===== src/rtl/adsr_envelope_if.sv =====
// Signal bundle between the oscillator/control side and the ADSR envelope block.
interface adsr_envelope_if #(
  parameter int unsigned SAMPLE_W = 4,
  parameter int unsigned ENV_W    = 8
);
  logic                gate;
  logic [ENV_W-1:0]    attack_rate;
  logic [ENV_W-1:0]    decay_rate;
  logic [ENV_W-1:0]    sustain_level;
  logic [ENV_W-1:0]    release_rate;
  logic [SAMPLE_W-1:0] sample_in;
  logic [SAMPLE_W-1:0] amp_out;
  logic [ENV_W-1:0]    env_out;
  logic [2:0]          state_out;

  modport master (
    output gate, attack_rate, decay_rate, sustain_level, release_rate, sample_in,
    input  amp_out, env_out, state_out
  );

  modport slave (
    input  gate, attack_rate, decay_rate, sustain_level, release_rate, sample_in,
    output amp_out, env_out, state_out
  );
endinterface


===== src/rtl/adsr_envelope.sv =====
// ADSR amplitude envelope: gate-driven 8-bit envelope stepped on a prescaled tick,
// scaling the oscillator sample into a registered output.
module adsr_envelope #(
  parameter int unsigned SAMPLE_W = 4,
  parameter int unsigned ENV_W    = 8,
  parameter int unsigned TICK_DIV = 16
) (
  input  logic             clk,
  input  logic             rst,
  adsr_envelope_if.slave   bus
);
  localparam int unsigned CNT_W  = (TICK_DIV > 2) ? $clog2(TICK_DIV) : 1;
  localparam int unsigned PROD_W = SAMPLE_W + ENV_W;
  localparam logic [ENV_W-1:0] ENV_MAX = '1;

  typedef enum logic [2:0] {
    IDLE    = 3'd0,
    ATTACK  = 3'd1,
    DECAY   = 3'd2,
    SUSTAIN = 3'd3,
    RELEASE = 3'd4
  } state_t;

  state_t              state, state_n;
  logic [ENV_W-1:0]    env, env_n;
  logic [CNT_W-1:0]    prescale;
  logic                tick;
  logic                gate_q;
  logic                rise, fall;
  logic [ENV_W:0]      att_sum, dec_diff, rel_diff;
  logic [PROD_W-1:0]   prod;
  logic [SAMPLE_W-1:0] amp;

  assign tick = (prescale == CNT_W'(TICK_DIV - 1));
  assign rise = bus.gate & ~gate_q;
  assign fall = ~bus.gate & gate_q;

  // One extra bit so overflow/borrow is visible before saturating.
  assign att_sum  = {1'b0, env} + {1'b0, bus.attack_rate};
  assign dec_diff = {1'b0, env} - {1'b0, bus.decay_rate};
  assign rel_diff = {1'b0, env} - {1'b0, bus.release_rate};

  assign prod = PROD_W'(bus.sample_in) * PROD_W'(env);

  always_ff @(posedge clk) begin
    if (!rst) begin
      prescale <= '0;
      gate_q   <= 1'b0;
      state    <= IDLE;
      env      <= '0;
      amp      <= '0;
    end else begin
      prescale <= tick ? '0 : prescale + 1'b1;
      gate_q   <= bus.gate;
      state    <= state_n;
      env      <= env_n;
      amp      <= prod[PROD_W-1:ENV_W];
    end
  end

  always_comb begin
    state_n = state;
    env_n   = env;
    case (state)
      IDLE: begin
        if (rise) state_n = ATTACK;
      end
      ATTACK: begin
        if (fall) begin
          state_n = RELEASE;
        end else if (tick) begin
          env_n = att_sum[ENV_W] ? ENV_MAX : att_sum[ENV_W-1:0];
          if (env_n == ENV_MAX) state_n = DECAY;
        end
      end
      DECAY: begin
        // Entering at or below the sustain level settles immediately, tick or not.
        if (fall) begin
          state_n = RELEASE;
        end else if (env <= bus.sustain_level) begin
          env_n   = bus.sustain_level;
          state_n = SUSTAIN;
        end else if (tick) begin
          if (dec_diff[ENV_W] || (dec_diff[ENV_W-1:0] <= bus.sustain_level)) begin
            env_n   = bus.sustain_level;
            state_n = SUSTAIN;
          end else begin
            env_n = dec_diff[ENV_W-1:0];
          end
        end
      end
      SUSTAIN: begin
        if (fall) state_n = RELEASE;
        else      env_n   = bus.sustain_level;
      end
      RELEASE: begin
        if (rise) begin
          state_n = ATTACK;
        end else if (tick) begin
          if (rel_diff[ENV_W] || (rel_diff[ENV_W-1:0] == '0)) begin
            env_n   = '0;
            state_n = IDLE;
          end else begin
            env_n = rel_diff[ENV_W-1:0];
          end
        end
      end
      default: begin
        state_n = IDLE;
        env_n   = '0;
      end
    endcase
  end

  assign bus.env_out   = env;
  assign bus.state_out = state;
  assign bus.amp_out   = amp;
endmodule

===== src/flat_wrapper.sv =====
// flat-port wrapper written by rule: the top's interface ports become plain ports
module adsr_envelope_flat 
#(
  parameter int unsigned SAMPLE_W = 4,
  parameter int unsigned ENV_W    = 8,
  parameter int unsigned TICK_DIV = 16
)
  (clk, rst, bus_gate, bus_attack_rate, bus_decay_rate, bus_sustain_level, bus_release_rate, bus_sample_in, bus_amp_out, bus_env_out, bus_state_out);
  adsr_envelope_if #(.SAMPLE_W(SAMPLE_W), .ENV_W(ENV_W)) bus_i ();
  input  logic clk;
  input  logic rst;
  input wire logic [$bits(bus_i.gate)-1:0] bus_gate;
  input wire logic [$bits(bus_i.attack_rate)-1:0] bus_attack_rate;
  input wire logic [$bits(bus_i.decay_rate)-1:0] bus_decay_rate;
  input wire logic [$bits(bus_i.sustain_level)-1:0] bus_sustain_level;
  input wire logic [$bits(bus_i.release_rate)-1:0] bus_release_rate;
  input wire logic [$bits(bus_i.sample_in)-1:0] bus_sample_in;
  output wire logic [$bits(bus_i.amp_out)-1:0] bus_amp_out;
  output wire logic [$bits(bus_i.env_out)-1:0] bus_env_out;
  output wire logic [$bits(bus_i.state_out)-1:0] bus_state_out;
  assign bus_i.gate = bus_gate;
  assign bus_i.attack_rate = bus_attack_rate;
  assign bus_i.decay_rate = bus_decay_rate;
  assign bus_i.sustain_level = bus_sustain_level;
  assign bus_i.release_rate = bus_release_rate;
  assign bus_i.sample_in = bus_sample_in;
  assign bus_amp_out = bus_i.amp_out;
  assign bus_env_out = bus_i.env_out;
  assign bus_state_out = bus_i.state_out;
  adsr_envelope #(.SAMPLE_W(SAMPLE_W), .ENV_W(ENV_W), .TICK_DIV(TICK_DIV)) u_core (.clk(clk), .rst(rst), .bus(bus_i));
endmodule

===== config.mk =====
export PLATFORM = ihp-sg13g2
export DESIGN_NAME = adsr_envelope_flat
export DESIGN_NICKNAME = d
export VERILOG_FILES = /design/src/rtl/adsr_envelope_if.sv /design/src/rtl/adsr_envelope.sv /design/src/flat_wrapper.sv
export SDC_FILE = /design/constraint.sdc
export NUM_CORES = 1
export LEC_CHECK = 0
export ABC_AREA = 1
export BUFFER_PORTS_ARGS = -buffer_cell sg13g2_buf_4
export CAP_MARGIN = 20
export CORE_UTILIZATION = 55
export CTS_CLUSTER_DIAMETER = 40
export CTS_CLUSTER_SIZE = 6
export DETAILED_ROUTE_END_ITERATION = 10
export GPL_ROUTABILITY_DRIVEN = 0
export GPL_TIMING_DRIVEN = 0
export PLACE_DENSITY = 0.86
export SYNTH_ARGS = -nofsm -noshare
export SYNTH_HDL_FRONTEND = slang
export SYNTH_SLANG_ARGS = --single-unit

===== constraint.sdc =====
create_clock -name clk -period 1.8 [get_ports clk]
set_input_delay 0.27 -clock clk [delete_from_list [all_inputs] [get_ports clk]]
set_output_delay 0.27 -clock clk [all_outputs]
set_load 0.03 [all_outputs]

=== After elaboration in Yosys (flattened, before gate mapping) ===
Cells that the tools add are included.

* $add $sub $neg: 4
* $mul: 1
* Order comparisons: 2
* Equality and inequality tests: 21
* Muxes and demuxes: 25
* Bitwise logic cells: 6
* Reduce and logical (&&, ||, !) cells: 7

{| class="wikitable"
|+ Operators by type and width
! kind !! count
|-
| $mux W8 || 11
|-
| $pmux W8 S5 || 1
|-
| $mux W3 || 12
|-
| $sub A8 B8 Y9 || 2
|-
| $le A8 B8 Y1 || 2
|-
| $reduce_and A8 Y1 || 2
|-
| $ne A3 B1 Y1 const B || 5
|-
| $pmux W3 S5 || 1
|-
| $mul A4 B8 Y12 || 1
|-
| $add A8 B8 Y9 || 1
|-
| $eq A8 B8 Y1 const B || 1
|-
| $logic_not A8 Y1 || 1
|-
| $ne A2 B1 Y1 const B || 4
|-
| $ne A2 B2 Y1 const B || 4
|-
| $ne A4 B1 Y1 const B || 2
|-
| $eq A3 B2 Y1 const B || 2
|-
| $add A4 B1 Y4 const B || 1
|-
| $eq A4 B4 Y1 const B || 1
|-
| $not A1 Y1 || 4
|-
| $eq A3 B1 Y1 const B || 1
|-
| $eq A3 B3 Y1 const B || 1
|-
| $logic_not A3 Y1 || 1
|-
| $and A1 B1 Y1 || 2
|-
| $logic_or A1 B1 Y1 || 2
|-
| $reduce_or A2 Y1 || 1
|}

* Register bits: 20
* Output and inout port bits: 15
* Word-level logic and storage cells: 71

=== Longest topological paths before layout ===
Gate-level depths: netlist (run 1).

* Word-level depth: 8
* Depth in mapped cells: 24
* Mapped depth without buffers: 24

=== Least setup slack after synthesis (run 1) ===
OpenSTA, ideal clock, no wires.

* Kind: flip-flop to flip-flop
* From: reg u_core.env[0], in the netlist u_core.bus.env_out[0]
* To: reg u_core.state[0], in the netlist u_core.bus.state_out[0]
* Library setup time: 0.120 ns
* Data arrival time: 1.675 ns
* Required time: 1.680 ns
* Path slack: 0.005 ns
* Cell stages (with the launch flop): 23
* Path buffers: 2
* Period minus slack after synthesis: 1.795 ns
* Cell sequence: dfrbpq_1 > buf_16 > nand2_2 > inv_4 > a21oi_2 > nand2_2 > nand3_1 > nand2_2 > nand2_2 > nand3_1 > nand3_1 > nand3_1 > buf_4 > nand2_2 > nand2_2 > nand2_2 > nor2_2 > nand2_2 > nand2_2 > nor2b_2 > nand2_2 > nand2_1 > nor2b_2

* Longest elaborated chain between the ends: 5

{| class="wikitable"
|+ RTL lines
! element !! RTL line !! RTL
|-
| start: declaration || adsr_envelope.sv:25 || <nowiki>logic [ENV_W-1:0] env, env_n;</nowiki>
|-
| start signal: assignment || adsr_envelope.sv:56 || <nowiki>env <= env_n;</nowiki>
|-
| $sub A8 B8 Y9, or another cell as far along || adsr_envelope.sv:40 || <nowiki>assign dec_diff = {1'b0, env} - {1'b0, bus.decay_rate};</nowiki>
|-
| $le A8 B8 Y1, or another cell as far along || adsr_envelope.sv:84 || <nowiki>if (dec_diff[ENV_W] || (dec_diff[ENV_W-1:0] <= bus.sustain_level)) begin</nowiki>
|-
| $logic_or A1 B1 Y1, or another cell as far along || adsr_envelope.sv:84 ||
|-
| $ne A4 B1 Y1 (no line) or $ne A3 B1 Y1 (tied branches) || -- ||
|-
| $reduce_and A8 Y1 (no line) || -- ||
|-
| end signal: assignment || adsr_envelope.sv:55 || <nowiki>state <= state_n;</nowiki>
|-
| end: declaration || adsr_envelope.sv:24 || <nowiki>state_t state, state_n;</nowiki>
|}

Several ways; a longest one is shown, not always the timed one.
A chain may end at the register's enable or synchronous reset.

=== Worst setup path after layout (run 1) ===
* From: reg u_core.env[1], in the netlist u_core.bus.env_out[1]
* To: reg u_core.state[2], in the netlist u_core.bus.state_out[2]

Same word-level chain as after synthesis.

==> impl_summary.log, run 1 <==
[metrics] num tapcells: 0
[metrics] TritonCTS clock tree: done
[metrics] Post-Synthesis Cell Area: 5640 sq um
[metrics] TritonCTS buffer count: 5
[metrics] most common cell after layout, fill and taps aside: nand2_1
[metrics] unrepaired setup endpoints after global routing: true
[metrics] fillcell total: 440
[metrics] first-pass iteration count of the detailed router: 5
[metrics] total routed wire length on the Metal2 layer: between 7000 and 8000 microns
[metrics] via count of the first global-routing pass: 3602
[metrics] die extent in x: approximately 140 microns
[metrics] min cycle time layout: 1.97 ns
[metrics] effective utilization at floorplan: 56.9%
[metrics] port buffer count: 49
[metrics] final-report setup violation count: 13
[metrics] final hold vios: 0
[metrics] worst hold path startpoint: bus_gate
[metrics] antenna-violating nets left: 0
[metrics] DP Worst Slack: -0.519 ns
[metrics] total power per unit cell area: between 600 and 700 nW/um^2
[metrics] share of cells above drive strength 1: 27.4%
[metrics] post-cts hold buffer count: 0
[metrics] number of max-fanout violations in the final report: 0
[metrics] number of primary I/O pins: 54
[metrics] required time of the critical path: 1.87 ns
[metrics] area taken by flip-flops and latches: 991 sq um
[metrics] area overhead of the layout relative to synthesis: 34.1%
[metrics] synthesized netlist cell count: ~510
[metrics] Metal4 Wirelength: 1470 microns
[metrics] total clock sinks: 20
[metrics] cell count of the worst reg-to-reg path: 22
[metrics] H-Tree Level Count: 2
[metrics] worst setup skew after layout: around 0.01 ns
[metrics] initial drt markers: between 400 and 500
[metrics] global-route wire length before repair: 21700 microns
[metrics] Clock Tree Buf Depth: 2
[metrics] capturing element type of the critical path: flop
[metrics] endpoint of the worst register-to-register path: u_core.bus.state_out[2]
[metrics] antenna violations before repair: 0
[metrics] final routed wirelength across all metal layers: 14300 microns
[metrics] failing checks: setup timing
[metrics] sum of negative setup slack: -1.48 ns
[metrics] Startpoint Class: flop
[metrics] area of the multi-input gates: 4170 sq um
[metrics] end of the worst hold path: u_core.gate_q
[metrics] Floorplan Core Area: 9910 sq um
[metrics] worst setup slack after layout: -0.169 ns
[metrics] post-detailed-route DRC marker count: 0
[metrics] final number of max-transition violations: 0
[metrics] worst slew slack as a fraction of its limit: about nine tenths
[metrics] placed cell count: 595
[metrics] Max Clk Rate: 508 MHz
[metrics] average cell area after synthesis: 11.0 sq um
[metrics] slew at the pin closest to its max-slew limit: 0.221 ns
[metrics] number of nets in the layout: 716
[metrics] minimum setup slack among reg-to-reg paths: -0.17 ns
[metrics] worst-skew pair later-pin latency: 0.20 ns
[metrics] Switching Power: 2130 uW
[metrics] status: complete, but fails checks
[metrics] leading cell types in the layout, fill and taps excluded: nand2_1, buf_1, buf_4
[metrics] full die area: 18600 sq um
[metrics] n_diodes: 0
[metrics] combinational cell fraction of total power: 76.4%
[metrics] count of warnings emitted by yosys: 1
[metrics] sequential cell area fraction in the yosys report: 17.4%
[metrics] highest metal layer with signal wires: Metal5
[metrics] post-place instance area: 6590 sq um
[metrics] library cells used by synthesis: 36
[metrics] fin util: 76.3%
[metrics] post-route design area: 7560 sq um
[metrics] type of the tightest min-delay check: in2reg
[metrics] number of standard-cell rows in the floorplan: 26
[metrics] worst reg2reg startpoint: u_core.bus.env_out[1]
[metrics] Clock Power Share: about 4.7%
[metrics] part of the total power dissipated in sequential elements: 18.8%
[metrics] Setup Crit Path Kind: reg2reg
[metrics] All-Layer GR Usage: roughly a tenth
[metrics] Metal3 layer wire length in the routed design: 5370 microns
[metrics] Clock Root Buffer: buf_4
[metrics] overall die height: 136 microns
[metrics] detailed-route via count: 3867
[metrics] share of the clock period used by the worst path: 109%
[metrics] Detail Placement HPWL: 9960 microns
[metrics] WL/cell: 21.2 microns
[metrics] post-synthesis sequential element count: 20
[metrics] arrival time worst endpoint: just over 2 ns
[metrics] maximum resistive drop on vdd: 10.4 mV
[metrics] leakage: 0.210 uW
[metrics] pin count of the biggest net entering global routing: 9
[metrics] post-layout instance count excluding filler cells: 675
[metrics] clock slew at reported path FFs: 0.05 ns
[metrics] DR vias/cell: 5.73
[metrics] cell count of the worst hold path: 3
[metrics] Maximum Capacitance Violations: 0
[metrics] overflow left after global routing: 0
[metrics] crit-path max FO: 7
[metrics] total internal power: roughly 2500 uW
[metrics] switching portion of total power: between 40 and 50%
==> Yosys cell counts <==
| cell type | n | area [sq um] |
|---|---|---|
| and3_1 | 1 | 12.7 |
| buf_8 | 6 | 142 |
| buf_16 | 2 | 90.7 |
| nand2_1 | 113 | 820 |
| nor3_1 | 6 | 54.4 |
| nor3_2 | 1 | 16.3 |
| inv_1 | 53 | 288 |
| xnor2_1 | 37 | 537 |
| nor2b_1 | 9 | 81.6 |
| nor4_2 | 1 | 21.8 |
| a21oi_1 | 39 | 354 |
| nand2b_1 | 22 | 200 |
| inv_2 | 2 | 14.5 |
| buf_1 | 7 | 50.8 |
| buf_4 | 3 | 43.5 |
| a21oi_2 | 2 | 29.0 |
| inv_4 | 3 | 32.7 |
| buf_2 | 2 | 18.1 |
| or2_1 | 2 | 18.1 |
| xor2_1 | 21 | 305 |
| and4_1 | 1 | 14.5 |
| nand2_2 | 33 | 359 |
| tiehi | 1 | 7.26 |
| nor2b_2 | 5 | 63.5 |
| nor4_1 | 1 | 10.9 |
| dfrbpq_1 | 20 | 980 |
| nand3_1 | 18 | 163 |
| a21o_1 | 1 | 12.7 |
| a22oi_1 | 8 | 86.8 |
| and2_1 | 3 | 27.2 |
| o21ai_1 | 26 | 236 |
| nand3b_1 | 1 | 12.7 |
| nand2b_2 | 1 | 14.5 |
| a221oi_1 | 8 | 116 |
| nor2_2 | 4 | 43.5 |
| nor2_1 | 50 | 363 |
==> worst max-delay path: stages, from the launching register on <==
cell and delay (ns):
dfrbpq_2 0.21, buf_16 0.09, inv_8 0.03, nand2_2 0.05, a21oi_2 0.10, buf_1 0.10, xnor2_1 0.13, nand2_1 0.11
a21oi_1 0.10, o21ai_1 0.06, nand2_1 0.04, nand2_1 0.05, nand2_1 0.06, a21oi_1 0.10, a21oi_2 0.10, nand2_2 0.06
nand2_2 0.04, buf_1 0.08, nand2_2 0.05, nand2_2 0.06, nand2_2 0.09, nand2_2 0.04, nor2b_2 0.10
==> routing by layer <==
| layer | global-route usage (%) | vias up |
|---|---|---|
| Metal4 | 0.993 | 6 |
| Metal2 | 27.3 | 1697 |
| Metal1 | - | 1939 |
| Metal5 | 0 | - |
| Metal3 | 14.3 | 225 |
==> stage by stage <==
stage	power, uW	hold WS (ns)
5_1_grt	4960	0.219
3_5_place_dp	3610	0.270
2_1_floorplan	2960	0.245
6_report	4640	0.226
3_3_place_gp	3470	0.255
4_1_cts	4280	0.218
==> worst max-delay path by stage <==
stage	end	cells after the start	startpoint
2_1_floorplan	u_core.bus.state_out[0]	22	u_core.bus.env_out[0]
3_3_place_gp	u_core.bus.env_out[3]	14	bus_sustain_level[1]
3_5_place_dp	u_core.bus.env_out[0]	25	u_core.bus.env_out[0]
4_1_cts	u_core.bus.amp_out[3]	16	u_core.bus.env_out[3]
5_1_grt	u_core.bus.env_out[5]	24	u_core.bus.env_out[0]
6_report	u_core.bus.state_out[2]	22	u_core.bus.env_out[1]
==> kinds of logic (layout without fill, tap and decap cells) <==
group,after synthesis,count (layout),synth area share [%]
AOI/OAI and AO/OA,84,84,14.8
xor gates and xnor gates,58,58,14.9
buffers and inverters,78,221,12.1
DFF,20,20,17.4
other,1,20,0.129
and+or+nand+nor,272,272,40.7
==> final cells by class <==
| type | instances | share of cell area, % |
|---|---|---|
| multi-input cells | 414 | 55.2 |
| repair buffers | 144 | 22.0 |
| flip-flops and latches | 20 | 13.1 |
| inverters | 58 | 4.65 |
| plain buffers | 14 | 2.11 |
| tie cells | 20 | 1.92 |
| clock buffers | 5 | 0.960 |
==> power groups by stage <==
stage	Clock [uW]	Sequential (uW)	Combinational (uW)
floorplan	0	951	2010
CTS	224	874	3180
finish	220	874	3540
detailed placement	0	862	2750
global route	242	883	3840
global placement	0	857	2620
==> timing repair <==
action,CTS,global route
endpoints found under the setup margin,15,14
setup buffers,68,17
gates resized for setup,57,35
pin swaps,30,33
cloned,0,0
==> registers in the layout, summed over array words and instances, names as in the netlist <==
| name | count |
|---|---|
| u_core.gate_q | 1 |
| u_core.bus.amp_out | 4 |
| u_core.bus.env_out | 8 |
| u_core.prescale | 4 |
| u_core.bus.state_out | 3 |
(Power assumes the default switching activity.)
==> run 2: changes to the inputs <==
--- a/config.mk
+++ b/config.mk
@@ -15,6 +15,7 @@
 export GPL_ROUTABILITY_DRIVEN = 0
 export GPL_TIMING_DRIVEN = 0
 export PLACE_DENSITY = 0.86
+export SETUP_SLACK_MARGIN = 0.02
 export SYNTH_ARGS = -nofsm -noshare
 export SYNTH_HDL_FRONTEND = slang
 export SYNTH_SLANG_ARGS = --single-unit
==> impl_summary.log, run 2 (synthesis results as in run 1) <==
[metrics] status: complete, but fails checks
[metrics] failing checks: setup timing
[metrics] leading cell types in the layout, fill and taps excluded: buf_1, nand2_1, buf_4
[metrics] initial drt markers: 444 (-7.7%)
[metrics] endpoint of the worst register-to-register path: u_core.bus.env_out[2]
[metrics] share of cells above drive strength 1: 27.8% (+0.35 points)
[metrics] final number of max-transition violations: 0 (unchanged)
[metrics] global-route wire length before repair: 22400 microns (+3.4%)
[metrics] number of max-fanout violations in the final report: 0 (unchanged)
[metrics] full die area: 18600 sq um (unchanged)
[metrics] leakage: 0.202 uW (-4.0%)
[metrics] TritonCTS buffer count: 5 (unchanged)
[metrics] port buffer count: 49 (unchanged)
[metrics] crit-path max FO: 8 (+1)
[metrics] type of the tightest min-delay check: in2reg
[metrics] worst-skew pair later-pin latency: 0.20 ns (about the same)
[metrics] first-pass iteration count of the detailed router: 5 (unchanged)
[metrics] H-Tree Level Count: 2 (unchanged)
[metrics] most common cell after layout, fill and taps aside: buf_1
[metrics] overall die height: 136 microns (unchanged)
[metrics] Floorplan Core Area: 9910 sq um (unchanged)
[metrics] required time of the critical path: 1.88 ns (about the same)
[metrics] total clock sinks: 20 (unchanged)
[metrics] Maximum Capacitance Violations: 0 (unchanged)
[metrics] total routed wire length on the Metal2 layer: 7600 microns (+2.1%)
[metrics] area of the multi-input gates: 4200 sq um (+0.52%)
[metrics] cell count of the worst hold path: 3 (unchanged)
[metrics] pin count of the biggest net entering global routing: 9 (unchanged)
[metrics] via count of the first global-routing pass: 3633 (+0.86%)
[metrics] slew at the pin closest to its max-slew limit: 0.230 ns (+0.00907 ns)
[metrics] worst hold path startpoint: bus_gate
[metrics] post-detailed-route DRC marker count: 0 (unchanged)
[metrics] fin util: 77.7% (+1.3 points)
[metrics] number of nets in the layout: 719 (+0.42%)
[metrics] detailed-route via count: 3983 (+3.0%)
[metrics] n_diodes: 0 (unchanged)
[metrics] post-route design area: 7690 sq um (+1.7%)
[metrics] number of primary I/O pins: 54 (unchanged)
[metrics] num tapcells: 0 (unchanged)
[metrics] sum of internal, switching and leakage power: 4750 uW (+2.6%)
[metrics] WL/cell: 22.1 microns (+4.0%)
[metrics] Startpoint Class: flop
[metrics] TritonCTS clock tree: done
[metrics] Detail Placement HPWL: 10100 microns (+1.5%)
[metrics] effective utilization at floorplan: 56.9% (unchanged)
[metrics] number of standard-cell rows in the floorplan: 26 (unchanged)
[metrics] die extent in x: 136 microns (unchanged)
[metrics] Setup Crit Path Kind: reg2reg
[metrics] unrepaired setup endpoints after global routing: true
[metrics] share of the clock period used by the worst path: 108% (-1.5 points)
[metrics] Metal3 layer wire length in the routed design: 5730 microns (+6.7%)
[metrics] maximum resistive drop on vdd: 10.4 mV (+0.14%)
[metrics] arrival time worst endpoint: 2.02 ns (-0.02 ns)
[metrics] post-cts hold buffer count: 0 (unchanged)
[metrics] clock slew at reported path FFs: 0.05 ns (about the same)
[metrics] final routed wirelength across all metal layers: 15000 microns (+4.9%)
[metrics] Clock Tree Buf Depth: 2 (unchanged)
[metrics] antenna violations before repair: 0 (unchanged)
[metrics] total power per unit cell area: 618 nW/um^2 (+0.82%)
[metrics] antenna-violating nets left: 0 (unchanged)
[metrics] worst setup slack after layout: -0.142 ns (+0.0279 ns)
[metrics] end of the worst hold path: u_core.gate_q
[metrics] Clock Root Buffer: buf_4
[metrics] fillcell total: 444 (+0.91%)
[metrics] minimum setup slack among reg-to-reg paths: -0.14 ns (+0.03 ns)
[metrics] sum of negative setup slack: -1.49 ns (-0.0113 ns)
[metrics] DR vias/cell: 5.85 (+2.1%)
[metrics] worst slew slack as a fraction of its limit: 90.8% (-0.36 points)
[metrics] post-place instance area: 6600 sq um (about the same)
[metrics] capturing element type of the critical path: flop
[metrics] cell count of the worst reg-to-reg path: 21 (-4.5%)
[metrics] worst reg2reg startpoint: u_core.bus.env_out[0]
[metrics] All-Layer GR Usage: 10.6% (+0.38 points)
[metrics] final hold vios: 0 (unchanged)
[metrics] area overhead of the layout relative to synthesis: 36.4%
[metrics] worst setup skew after layout: 0.0108 ns (+0.000918 ns)
[metrics] area taken by flip-flops and latches: 991 sq um (unchanged)
[metrics] overflow left after global routing: 0 (unchanged)
[metrics] Metal4 Wirelength: 1670 microns (+14%)
[metrics] min cycle time layout: 1.94 ns (-0.0279 ns)
[metrics] final-report setup violation count: 14 (+1)
[metrics] Max Clk Rate: 515 MHz (+1.4%)
[metrics] number of flip-flops under the largest register name: 8 (unchanged)
-- run 2: cell types whose count changed in the layout (fill, tap and decap cells not counted), moves of 2 or more --
| cell | change |
|---|---|
| inv_4 | -2 |
| a21oi_1 | -2 |
| buf_2 | -4 |
| buf_8 | +3 |
| inv_8 | +2 |
| a21oi_2 | +2 |
| buf_1 | +6 |
-- run 2: stage by stage --
step	cells	hold WS [ns]	setup slack, ns
3_5_place_dp	595	0.267	-0.501
3_3_place_gp	581	0.255	-0.161
5_1_grt	681	0.210	-0.272
2_1_floorplan	532	0.245	0.0414
6_report	681	0.216	-0.142
4_1_cts	666	0.209	-0.0478
-- run 2: routing by layer --
| metal | up-vias | track usage, % | share of wire [%] |
|---|---|---|---|
| Metal1 | 1947 | - | - |
| Metal2 | 1743 | 28.5 | 51 |
| Metal3 | 287 | 14.9 | 38 |
| Metal4 | 6 | 0.866 | 11 |
| Metal5 | - | 0 | 0.18 |
-- run 2: final cells by class --
| type | count | share of cell area, % |
|---|---|---|
| Buffer | 13 | 2.17 |
| Clock buffer | 8 | 1.23 |
| Inverter | 58 | 4.79 |
| Multi-Input combinational cell | 414 | 54.6 |
| Sequential cell | 20 | 12.9 |
| Tie cell | 20 | 1.89 |
| Timing Repair Buffer | 148 | 22.5 |
-- run 2: worst max path at each step --
stage                                     start  cells after the start               endpoint  slack (ns)
final                     u_core.bus.env_out[0]                     21  u_core.bus.env_out[2]       -0.14
after floorplan           u_core.bus.env_out[2]                     21  u_core.bus.env_out[2]        0.04
after detailed placement  u_core.bus.env_out[0]                     26  u_core.bus.env_out[2]       -0.50
after global routing      u_core.bus.env_out[1]                     21  u_core.bus.env_out[2]       -0.27
after global placement     bus_sustain_level[1]                     14  u_core.bus.env_out[3]       -0.16
after CTS                 u_core.bus.env_out[3]                     16  u_core.bus.amp_out[3]       -0.05
-- run 2: power by group --
| group | internal [uW] | total, uW | switching [uW] |
|---|---|---|---|
| clock network | 122 | 253 | 132 |
| registers | 786 | 875 | 88.5 |
| logic | 1650 | 3630 | 1970 |
| total | 2560 | 4750 | 2190 |
-- run 2: worst max-delay path, stage by stage, from the launching register on --
cell	delay, ns
dfrbpq_2	0.21
buf_16	0.09
inv_8	0.02
nand2_2	0.05
a21oi_2	0.10
buf_2	0.11
xnor2_1	0.10
nor2_1	0.12
a21oi_2	0.05
o21ai_1	0.05
nand2_1	0.09
nand2_2	0.04
nand2_2	0.06
a21oi_2	0.08
a21oi_2	0.08
nand2_2	0.05
nand2_2	0.06
buf_8	0.09
buf_16	0.08
o21ai_1	0.13
nand2_2	0.09
a21oi_2	0.07
-- run 2: timing repair --
item / 4_1_cts / 5_1_grt
setup buffers: 71 / 20
pin swaps: 39 / 30
setup endpoints to repair: 15 / 14
hold endpoints to repair: 0 / 0
gates resized for setup: 67 / 29
==> run 3: changes to the inputs <==
--- a/config.mk
+++ b/config.mk
@@ -8,13 +8,14 @@
 export ABC_AREA = 1
 export BUFFER_PORTS_ARGS = -buffer_cell sg13g2_buf_4
 export CAP_MARGIN = 20
-export CORE_UTILIZATION = 55
+export CORE_MARGIN = 18
+export CORE_UTILIZATION = 45
 export CTS_CLUSTER_DIAMETER = 40
 export CTS_CLUSTER_SIZE = 6
 export DETAILED_ROUTE_END_ITERATION = 10
 export GPL_ROUTABILITY_DRIVEN = 0
 export GPL_TIMING_DRIVEN = 0
-export PLACE_DENSITY = 0.86
+export PLACE_DENSITY = 0.7
 export SETUP_SLACK_MARGIN = 0.02
 export SYNTH_ARGS = -nofsm -noshare
 export SYNTH_HDL_FRONTEND = slang
==> constraint.sdc (replaced) <==
create_clock -name clk -period 2 [get_ports clk]
set_input_delay 0.3 -clock clk [delete_from_list [all_inputs] [get_ports clk]]
set_output_delay 0.3 -clock clk [all_outputs]
set_load 0.03 [all_outputs]
==> impl_summary.log, run 3 (synthesis results as in run 1) <==
[metrics] min cycle time layout: 2.01 ns (+0.0698 ns)
[metrics] worst path cell trace: buf_8 -> buf_8 -> xor2_1 -> buf_1 -> xnor2_1 -> buf_1 -> buf_1 -> buf_1 -> buf_1 -> buf_1 -> buf_1 -> buf_1 -> buf_1 -> buf_1 -> buf_1 -> buf_1 -> buf_1 -> buf_1 -> o21ai_1 -> nand2_2 -> a21oi_2
[metrics] Clock Root Buffer: buf_4
[metrics] initial drt markers: 267 (-40%)
[metrics] final-report setup violation count: 1 (-13)
[metrics] CP dominant cell by count: buf_1
[metrics] num tapcells: 0 (unchanged)
[metrics] area overhead of the layout relative to synthesis: 32.8%
[metrics] antenna violations before repair: 0 (unchanged)
[metrics] post-cts hold buffer count: 0 (unchanged)
[metrics] share of the clock period used by the worst path: 101% (-7.3 points)
[metrics] DR vias/cell: 5.39 (-7.8%)
[metrics] number of nets in the layout: 697 (-3.1%)
[metrics] final hold vios: 0 (unchanged)
[metrics] antenna-violating nets left: 0 (unchanged)
[metrics] total power per unit cell area: 546 nW/um^2 (-12%)
[metrics] final number of max-transition violations: 0 (unchanged)
[metrics] type of the tightest min-delay check: in2reg
[metrics] final-layout worst hold slack: 0.263 ns (+0.0465 ns)
[metrics] crit-path max FO: 8 (unchanged)
[metrics] Startpoint Class: flop
[metrics] post-detailed-route DRC marker count: 0 (unchanged)
[metrics] TritonCTS buffer count: 5 (unchanged)
[metrics] clock slew at reported path FFs: 0.05 ns (about the same)
[metrics] first-pass iteration count of the detailed router: 4 (-1)
[metrics] number of standard-cell rows in the floorplan: 29 (+12%)
[metrics] cell at the slowest stage of the critical path: dfrbpq_2
[metrics] Setup Crit Path Kind: reg2reg
[metrics] maximum resistive drop on vdd: 7.55 mV (-27%)
[metrics] via count of the first global-routing pass: 3400 (-6.4%)
[metrics] sum of internal, switching and leakage power: 4090 uW (-14%)
[metrics] overflow left after global routing: 0 (unchanged)
[metrics] detailed-route via count: 3536 (-11%)
[metrics] worst-skew pair later-pin latency: 0.19 ns (about the same)
[metrics] global-route wire length before repair: 20300 microns (-9.5%)
[metrics] unrepaired setup endpoints after global routing: true
[metrics] die extent in x: 148 microns (+8.6%)
[metrics] leading cell types in the layout, fill and taps excluded: nand2_1, buf_1, buf_4
[metrics] maximum cell stage delay along the critical path: 0.20 ns (about the same)
[metrics] arrival time worst endpoint: 2.08 ns (+0.06 ns)
[metrics] leakage: 0.336 uW (+66%)
[metrics] placed cell count: 595 (unchanged)
[metrics] worst setup slack after layout: -0.0114 ns (+0.130 ns)
[metrics] number of max-fanout violations in the final report: 0 (unchanged)
[metrics] CP bufs+invs: 16 (+11)
[metrics] failing checks: setup timing
[metrics] n_diodes: 0 (unchanged)
[metrics] delay-heaviest family, CP: buffers and inverters
[metrics] effective utilization at floorplan: 46.2% (-11 points)
[metrics] share of cells above drive strength 1: 27.7% (about the same)
[metrics] post-layout instance count excluding filler cells: 656 (-3.7%)
[metrics] status: complete, but fails checks
[metrics] overall die height: 148 microns (+8.6%)
[metrics] slew at the pin closest to its max-slew limit: 0.241 ns (+0.0110 ns)
[metrics] Maximum Capacitance Violations: 0 (unchanged)
[metrics] number of flip-flops under the largest register name: 8 (unchanged)
[metrics] most common cell after layout, fill and taps aside: nand2_1
[metrics] worst setup skew after layout: 0.00604 ns (-0.00473 ns)
[metrics] WL/cell: 19.9 microns (-9.7%)
[metrics] Max Clk Rate: 497 MHz (-3.5%)
[metrics] fillcell total: 727 (+64%)
[metrics] required time of the critical path: 2.07 ns (+0.19 ns)
[metrics] number of primary I/O pins: 54 (unchanged)
[metrics] port buffer count: 49 (unchanged)
[metrics] worst slew slack as a fraction of its limit: 90.4% (-0.44 points)
[metrics] total clock sinks: 20 (unchanged)
[metrics] Floorplan Core Area: 12200 sq um (+23%)
[metrics] Detail Placement HPWL: 10200 microns (+1.0%)
[metrics] All-Layer GR Usage: 7.91% (-2.7 points)
[metrics] H-Tree Level Count: 2 (unchanged)
[metrics] pin count of the biggest net entering global routing: 9 (unchanged)
[metrics] TritonCTS clock tree: done
[metrics] Clock Tree Buf Depth: 2 (unchanged)
[metrics] final routed wirelength across all metal layers: 13100 microns (-13%)
[metrics] full die area: 21900 sq um (+18%)
[metrics] capturing element type of the critical path: flop
[run 3: path summary, 6_finish.rpt]
check / slack [ns] / start / cells past startpoint / end
max: -0.01 / u_core.bus.env_out[2] / 21 / u_core.bus.env_out[2]
min: 0.26 / bus_gate / 3 / u_core.gate_q
max reg2reg: -0.01 / u_core.bus.env_out[2] / 21 / u_core.bus.env_out[2]
min reg2reg: 0.27 / u_core.prescale[0] / 1 / u_core.prescale[0]
[run 3: routing by layer]
layer	GRT usage (%)	share of wire [%]	wire [microns]
Metal3	12.2	41	5330
Metal2	20.3	55	7130
Metal4	0.0636	4.4	572
Metal5	0	0.39	51
[run 3: cell type report]
class	instances	area (sq um)	share of cell area, %
multi-input combinational	414	4160	55.5
timing repair buffer	122	1500	20.0
sequential	20	989	13.2
inverter	58	361	4.82
buffer	17	269	3.58
tie	20	145	1.94
clock buffer	5	72.6	0.969
[run 3: worst min-delay path: cells and delay by family]
kind	cells	cell delay [ns]
simple gates	1	0.03
buf+inv	2	0.09
[run 3: repair_timing]
| item | in CTS | in global routing |
|---|---|---|
| gates cloned | 0 | 0 |
| resized for setup | 23 | 65 |
| setup buffers | 24 | 37 |
| pin swaps | 8 | 45 |
| setup endpoints to repair | 14 | 14 |
| hold endpoints to repair | 0 | 0 |
[run 3: power by group]
part           internal [uW]  switching (uW)
registers                707            66.6
clock network           92.2             101
logic                   1470            1650
[run 3: stage by stage]
| step | util [%] | area (sq um) | worst slack [ns] | setup TNS (ns) |
|---|---|---|---|---|
| after global routing | 61.4 | 7490 | -0.134 | -0.770 |
| after global placement | 53.2 | 6490 | -0.0130 | -0.0154 |
| after floorplan | - | 5780 | 0.205 | 0 |
| after detailed placement | 54.0 | 6590 | -0.332 | -2.71 |
| final | 61.4 | 7490 | -0.0114 | -0.0114 |
| after CTS | 56.8 | 6930 | 0.0264 | 0 |
